[src/rtl/keypad_scanner.sv]
// keypad_scanner
//   Scans a 4x4 active-low matrix keypad. One column is driven low at a time.
//   The row inputs are synchronised into the clock domain and debounced, and
//   each accepted press is encoded as row*4 + col. The one-cycle key_valid
//   strobe enables the downstream operand/digit latches, and key_code feeds
//   their data inputs.
//
// Parameters
//   SCAN_DIV      clock cycles each column is driven before advancing (>= 4)
//   DEBOUNCE_CNT  consecutive stable cycles needed to accept a press or a
//                 release (>= 2)
//
// Ports
//   clk        system clock, rising edge
//   rstn       synchronous active-low reset
//   row_in     keypad rows, active-low, pulled up, asynchronous to clk
//   col_out    column drive, active-low, exactly one bit low
//   key_code   code of the last accepted key, held until the next press
//   key_valid  one-cycle pulse when a press is accepted
//   key_held   high from acceptance until the debounced release
module keypad_scanner #(
  parameter int unsigned SCAN_DIV     = 1000,
  parameter int unsigned DEBOUNCE_CNT = 200000
) (
  input  logic       clk,
  input  logic       rstn,
  input  logic [3:0] row_in,
  output logic [3:0] col_out,
  output logic [3:0] key_code,
  output logic       key_valid,
  output logic       key_held
);

  // Each counter only ever holds 0..N-1, so clog2(N) bits are always enough.
  localparam int unsigned DW = $clog2(SCAN_DIV);
  localparam int unsigned BW = $clog2(DEBOUNCE_CNT);

  localparam logic [DW-1:0] DWELL_LAST = DW'(SCAN_DIV - 1);
  localparam logic [BW-1:0] DEB_LAST   = BW'(DEBOUNCE_CNT - 1);
  localparam logic [DW-1:0] DWELL_ONE  = DW'(1);
  localparam logic [BW-1:0] DEB_ONE    = BW'(1);

  typedef enum logic [1:0] {
    SCAN,
    DEBOUNCE,
    HELD
  } state_t;

  state_t        state;
  logic [3:0]    sync1;
  logic [3:0]    rs;
  logic [1:0]    col_idx;
  logic [DW-1:0] dwell;
  logic [BW-1:0] cnt;
  logic [1:0]    row_cap;
  logic [1:0]    low_row;
  logic          row_bit;

  // Lowest-numbered low row wins when several keys share a column.
  always_comb begin
    casez (rs)
      4'b???0: low_row = 2'd0;
      4'b??01: low_row = 2'd1;
      4'b?011: low_row = 2'd2;
      default: low_row = 2'd3;
    endcase
  end

  // Synchronised level of the row that belongs to the captured key.
  always_comb begin
    row_bit = rs[row_cap];
  end

  // col_out is kept as its own register and rotated in lockstep with col_idx,
  // so it always equals ~(1 << col_idx) but drives the pins straight from
  // flops instead of through a decoder.
  always_ff @(posedge clk) begin
    if (!rstn) begin
      sync1     <= '1;
      rs        <= '1;
      state     <= SCAN;
      col_idx   <= '0;
      col_out   <= 4'b1110;
      dwell     <= '0;
      cnt       <= '0;
      row_cap   <= '0;
      key_code  <= '0;
      key_valid <= 1'b0;
      key_held  <= 1'b0;
    end else begin
      sync1     <= row_in;
      rs        <= sync1;
      key_valid <= 1'b0;

      unique case (state)
        // Rows are only looked at on the last dwell cycle, which lets the
        // synchroniser settle after every column change.
        SCAN: begin
          if (dwell == DWELL_LAST) begin
            dwell <= '0;
            if (rs == 4'b1111) begin
              col_idx <= col_idx + 2'd1;
              col_out <= {col_out[2:0], col_out[3]};
            end else begin
              row_cap <= low_row;
              cnt     <= '0;
              state   <= DEBOUNCE;
            end
          end else begin
            dwell <= dwell + DWELL_ONE;
          end
        end

        // Column stays frozen; any high sample abandons the press.
        DEBOUNCE: begin
          if (row_bit) begin
            state   <= SCAN;
            dwell   <= '0;
            col_idx <= col_idx + 2'd1;
            col_out <= {col_out[2:0], col_out[3]};
          end else if (cnt == DEB_LAST) begin
            key_code  <= {row_cap, col_idx};
            key_valid <= 1'b1;
            key_held  <= 1'b1;
            cnt       <= '0;
            state     <= HELD;
          end else begin
            cnt <= cnt + DEB_ONE;
          end
        end

        // Only the captured row is watched, so other keys pressed meanwhile
        // are invisible until scanning resumes.
        HELD: begin
          if (!row_bit) begin
            cnt <= '0;
          end else if (cnt == DEB_LAST) begin
            key_held <= 1'b0;
            cnt      <= '0;
            dwell    <= '0;
            state    <= SCAN;
            col_idx  <= col_idx + 2'd1;
            col_out  <= {col_out[2:0], col_out[3]};
          end else begin
            cnt <= cnt + DEB_ONE;
          end
        end

        default: begin
          state <= SCAN;
        end
      endcase
    end
  end

endmodule

[config.mk]
export PLATFORM = ihp-sg13g2
export DESIGN_NAME = keypad_scanner
export DESIGN_NICKNAME = d
export VERILOG_FILES = /design/src/rtl/keypad_scanner.sv
export SDC_FILE = /design/constraint.sdc
export NUM_CORES = 1
export LEC_CHECK = 0
export BUFFER_PORTS_ARGS = -buffer_cell sg13g2_buf_2
export CAP_MARGIN = 20
export CORE_ASPECT_RATIO = 1.1
export CORE_MARGIN = 17
export CORE_UTILIZATION = 40
export CTS_CLUSTER_DIAMETER = 150
export CTS_CLUSTER_SIZE = 4
export DETAILED_ROUTE_END_ITERATION = 10
export PLACE_DENSITY = 0.68
export SLEW_MARGIN = 20
export SYNTH_ARGS = -nofsm -noshare
export SYNTH_HDL_FRONTEND = slang
export SYNTH_SLANG_ARGS = --single-unit
[constraint.sdc]
create_clock -name clk -period 1.9 [get_ports clk]
set_input_delay 0.19 -clock clk [delete_from_list [all_inputs] [get_ports clk]]
set_output_delay 0.19 -clock clk [all_outputs]
set_load 0.005 [all_outputs]
==> results.json, run 1 <==
{
  "tapCellCount": 0,
  "synth_flop_cell": "dfrbpq_1",
  "cts_made_buffers": 9,
  "yosysTopAreaCellShare_pct": 51.1,
  "coreArea_um2": 12000,
  "powerDensity_nw_per_um2": 344,
  "critPathRequiredTime_ns": 2.02,
  "yosys.area.top_type": "dfrbpq_1",
  "grt.overflow.total": 0,
  "postSynthCellCount": 305,
  "slew_viol_final": 0,
  "start_util_pct": 41.5,
  "syn_area_um2": 4990,
  "grt_pass1_wl_mm": 13.2,
  "setup_tns_ns": 0,
  "worstSkewPairLatency_ns": 0.23,
  "critical_path.top_delay_family": "simple AND/OR/NAND/NOR gates",
  "drcViolationCount": 0,
  "synth-seq-area-share_pct": 51.1,
  "max_cap_violations": 0,
  "place_hpwl_mm": 5.89,
  "final_core_util_pct": 46.6,
  "worstPathArrival_ns": 1.79,
  "cts_hold_buf": 0,
  "yosysMostFrequentCell": "dfrbpq_1",
  "wl_per_cell_um": 20.5,
  "cts_setup_buffers": 0,
  "die_area_um2": 21200,
  "path_class": "reg2reg",
  "leakagePower_nw": 416,
  "vias_per_cell": 5.84,
  "grt_antenna_before_repair": 0,
  "worstSetupStartpoint": "cnt[8]",
  "first_pass_iters": 4,
  "ir_drop_v": 0.00323,
  "min_period_ns": 1.67,
  "area_delta_synth_final_pct": 12.3,
  "place_ws_ns": 0.282,
  "finClkSkew_ns": 0.00606,
  "critical_path_buf_inv_count": 1,
  "wl_metal4_um": 301,
  "finalCritPeriodShare_pct": 88.0,
  "startpoint_type": "register",
  "drt-total-wl_mm": 7.89,
  "cts_resized": 0,
  "slew_headroom_pct": 83.9,
  "min_path_type": "in2reg",
  "cts_buffer_depth": 2,
  "cp_max_fo": 8,
  "drv_fanout": 0,
  "portBuffers": 15,
  "wl_metal2_mm": 4.09,
  "synth_commonest_cells": "52 x dfrbpq_1, 31 x a21oi_1, 28 x o21ai_1",
  "fmax_ghz": 0.598,
  "fin_hold_ws_ns": 0.114,
  "ctsHtreeMaxLevel": 3,
  "fin_ws_ns": 0.227,
  "final_nets": 389,
  "slowest_stage": "nor4_1",
  "clock-root-buffer": "buf_4",
  "track_usage_pct": 5.52,
  "max_slew.worst_pin.slew_ns": 0.404,
  "synth_area_leaders": "dfrbpq_1 51%, a21oi_1 5.6%, o21ai_1 5.1%, nor2_1 3.6%, nand4_1 3.1%",
  "path_clk_slew_ns": 0.05,
  "timing.rr.start": "cnt[8]",
  "die_y_um": 151,
  "grt_max_degree": 9,
  "via_count": 2248,
  "place.gp.congestion": 0.508,
  "fillCellCount": 741,
  "dr_wl_metal3_mm": 3.50,
  "syn_avg_cell_area_um2": 16.4,
  "grt_pass1_vias": 2246,
  "insertedDiodeCount": 0,
  "setup_viol": 0,
  "drive_above_1_share_pct": 6.49,
  "rows": 30,
  "cp_slowest_stage_delay_ns": 0.38,
  "cts_sinks": 52,
  "yosysWarnings": 1,
  "path_cells": "nand2_1 > nor4_1 > nand4_1 > a21oi_1 > buf_1 > nor2b_1 > o21ai_1",
  "ys_ff_latch": 52,
  "status": "finished, final reports clean",
  "rsz0062_at_grt": "false",
  "ios": 16,
  "finalHoldViolCount": 0,
  "initialDrtViolationCount": 144,
  "end_kind": "register",
  "ys_types": 30,
  "worstHoldStart": "row_in[2]",
  "die_w_um": 140,
  "postRouteAntennaNets": 0,
  "cts_tree": "done"
}
==> cells in the final DEF, fill, tap and decap left out, types with 6 or more instances in the layout <==
cell and n:
buf_2 15, a21oi_1 31, nand2_1 20, nand3_1 15, o21ai_1 28, and2_1 15, or2_1 6, buf_1 16
nor3_1 8, inv_1 14, nand3b_1 7, nor2b_1 9, dfrbpq_1 52, xor2_1 7, tiehi 52, nand4_1 14
nand2b_1 12, buf_4 9, nor2_1 25
==> final timing paths <==
check,to,slack [ns],depth (start not counted)
hold reg to reg,rs[1],0.27,1
setup / recovery,col_out[2],0.23,7
setup reg to reg,col_out[2],0.23,7
hold / removal,sync1[2],0.11,2
==> worst reg2reg max path: stages, from the launching register on <==
cell,delay [ns]
dfrbpq_1,0.24
nand2_1,0.09
nor4_1,0.38
nand4_1,0.23
a21oi_1,0.22
buf_1,0.20
nor2b_1,0.14
o21ai_1,0.06
==> kinds of logic (layout without fill, tap and decap cells) <==
group	count (synthesis)	count (layout)	synth area share [%]
buffers and inverters	25	54	4.29
and+or+nand+nor	146	146	27.0
xor gates and xnor gates	10	10	2.91
muxes	5	5	2.22
AOI/OAI and AO/OA	66	66	12.4
other	1	52	0.146
DFF	52	52	51.1
==> metrics by stage <==
stage	power (W)	cell area (µm²)	instances
global route	0.00200	5600	385
detailed placement	0.00153	5450	372
global placement	0.00153	5450	372
CTS	0.00194	5600	385
floorplan	0.00152	5360	356
finish	0.00193	5600	385
==> flip-flops by register name, summed over array words and instances (netlist names) <==
| register | count |
|---|---|
| key_held | 1 |
| dwell | 10 |
| cnt | 18 |
| row_cap | 2 |
| key_valid | 1 |
| sync1 | 4 |
| col_idx | 2 |
| state | 2 |
| key_code | 4 |
| rs | 4 |
| col_out | 4 |
==> area by class of cell <==
class                   instances  area [µm²]  area share (%)
flip-flops and latches         52        2550            45.5
clock inverters                 4        21.8           0.389
tie cells                      52         377            6.74
multi-input cells             227        2220            39.6
inverters                      10        54.4           0.972
repair buffers                 31         252            4.50
clock buffers                   9         131            2.33
==> routing by layer <==
layer   vias to the layer above  track usage (%)  share of wire (%)
Metal3                       56             8.41                 44
Metal1                     1209                -                  -
Metal2                      983             14.3                 52
Metal5                        -                0                  0
Metal4                        0            0.135                3.8
==> power breakdown <==
part / internal, W / switching [W]
clock: 0.000181 / 0.000234
sequential: 0.00146 / 0.00000454
combinational: 0.0000137 / 0.0000306
total: 0.00166 / 0.000269
No activity file was read; power rests on OpenSTA's default activity.
==> run 2: changes to the inputs <==
Settings changed: ABC_CLOCK_PERIOD_IN_PS set to 1900, BUFFER_PORTS_ARGS -buffer_cell sg13g2_buf_2 to -buffer_cell sg13g2_buf_4, CORE_ASPECT_RATIO 1.1 to unset.
==> results.json, run 2 (synthesis gave the netlist of run 1 again) <==
{
  "grt_pass1_wl_mm": 13.1,
  "area_delta_synth_final_pct": 14.1,
  "finalHoldViolCount": 0,
  "drv_fanout": 0,
  "end_kind": "register",
  "postRouteAntennaNets": 0,
  "timing.rr.start": "cnt[8]",
  "final_nets": 390,
  "cts_buffer_depth": 2,
  "portBuffers": 15,
  "slew_headroom_pct": 85.0,
  "r2r_slack_ns": 0.26,
  "pwr-share-seq_pct": 76.3,
  "cp_slowest_stage_delay_ns": 0.32,
  "finalCritPeriodShare_pct": 86.4,
  "die_w_um": 146,
  "place.gp.congestion": 0.488,
  "path_cells": "nand2_1 > nor4_1 > nand4_1 > a21oi_1 > buf_1 > nor2b_1 > o21ai_1",
  "top_layer_used": "Metal5",
  "max_slew.worst_pin.slew_ns": 0.377,
  "drt-total-wl_mm": 7.69,
  "place_hpwl_mm": 5.86,
  "setup_tns_ns": 0,
  "clock-root-buffer": "buf_4",
  "final_core_util_pct": 46.6,
  "initialDrtViolationCount": 178,
  "start_util_pct": 40.9,
  "p_int_w": 0.00166,
  "cts_resized": 0,
  "grt_max_degree": 9,
  "post_dp_cell_area_um2": 5540,
  "min_period_ns": 1.64,
  "cts_made_buffers": 9,
  "drcViolationCount": 0,
  "critPathRequiredTime_ns": 2.01,
  "insertedDiodeCount": 0,
  "path_class": "reg2reg",
  "cts_hold_buf": 0,
  "r2r-end": "col_out[1]",
  "rows": 29,
  "ctsHtreeMaxLevel": 3,
  "wl_metal2_mm": 3.86,
  "fin_cells": 386,
  "die_y_um": 146,
  "die_area_um2": 21200,
  "rsz0062_at_grt": "false",
  "critical_path_buf_inv_count": 1,
  "worstPathArrival_ns": 1.75,
  "slew_viol_final": 0,
  "tapCellCount": 0,
  "power_w": 0.00192,
  "layout_common_cells": "52 x dfrbpq_1, 52 x tiehi, 31 x a21oi_1",
  "stdcell_area_um2": 5690,
  "hold_depth": 2,
  "grt_antenna_before_repair": 0,
  "grt.overflow.total": 0,
  "cts_sinks": 52,
  "via_count": 2204,
  "vias_per_cell": 5.71,
  "cts_setup_buffers": 0,
  "slowest_stage": "nor4_1",
  "power_frac_clock_pct": 21.4,
  "grt_pass1_vias": 2214,
  "cp_max_fo": 8,
  "top_register": "cnt",
  "track_usage_pct": 5.29,
  "dr_wl_metal3_mm": 3.60,
  "path_clk_slew_ns": 0.05,
  "netSwitchingPower_w": 0.000264,
  "cts_tree": "done",
  "wl_metal4_um": 216,
  "worstSkewPairLatency_ns": 0.23,
  "hold_end": "sync1[0]",
  "powerDensity_nw_per_um2": 338,
  "first_pass_iters": 5,
  "setup_viol": 0,
  "reg2reg_depth": 7,
  "ios": 16,
  "drive_above_1_share_pct": 6.48,
  "ir_drop_v": 0.00350,
  "leakagePower_nw": 425,
  "coreArea_um2": 12200,
  "worstHoldStart": "row_in[0]",
  "critical_path.top_delay_family": "simple AND/OR/NAND/NOR gates",
  "startpoint_type": "register",
  "wl_per_cell_um": 19.9,
  "top_regs": "cnt x18, dwell x10",
  "min_path_type": "in2reg",
  "largest_reg_flops": 18,
  "dp_cells": 373,
  "finClkSkew_ns": 0.00615,
  "switching_share_pct": 13.7,
  "fmax_ghz": 0.609,
  "max_cap_violations": 0,
  "p_comb_share_pct": 2.4,
  "status": "finished, final reports clean"
}
==> run 2: changes by cell type in the layout (fill, tap and decap cells not counted), sizes merged <==
cell / previous run / this run
buf: 40 / 41
==> run 2: worst max path at each step <==
stage	start	endpoint	slack, ns	cells after the start
after floorplan	dwell[0]	cnt[10]	0.46	8
after global placement	cnt[8]	col_idx[1]	0.40	7
after detailed placement	cnt[8]	col_out[1]	0.30	7
after CTS	cnt[8]	col_out[1]	0.27	7
after global routing	cnt[8]	col_out[1]	0.11	7
final	cnt[8]	col_out[1]	0.26	7
==> run 2: power by group through the flow <==
stage               Combinational, W  Clock (W)  Sequential, W
finish                     0.0000460   0.000411        0.00147
global route               0.0000528   0.000476        0.00146
CTS                        0.0000446   0.000431        0.00147
detailed placement         0.0000446          0        0.00149
global placement           0.0000442          0        0.00149
floorplan                  0.0000329          0        0.00149
==> run 2: final cells by class <==
class                           count  area (µm²)
Multi-Input combinational cell    227        2220
Tie cell                           52         377
Sequential cell                    52        2550
Timing Repair Buffer               32         341
Clock inverter                      4        21.8
Inverter                           10        54.4
Clock buffer                        9         131
Fill cell                         735        6520
==> run 2: per-stage QoR <==
step                      hold WS (ns)  setup WS, ns
final                            0.118         0.259
after global routing            0.0892         0.107
after CTS                        0.102         0.270
after detailed placement         0.255         0.302
after global placement           0.255         0.402
after floorplan                  0.253         0.460
==> run 2: routing by layer <==
metal / global-route usage [%] / vias up
Metal2: 13.1 / 942
Metal5: 0 / -
Metal3: 8.61 / 43
Metal4: 0 / 3
Metal1: - / 1216
==> run 2: worst reg2reg max path, delay by kind of cell (launching register included) <==
kind | cells | stage delay [ns]
AO/OA/AOI/OAI | 2 | 0.27
flip-flops | 1 | 0.24
buffers and inverters | 1 | 0.20
AND/OR/NAND/NOR | 4 | 0.80
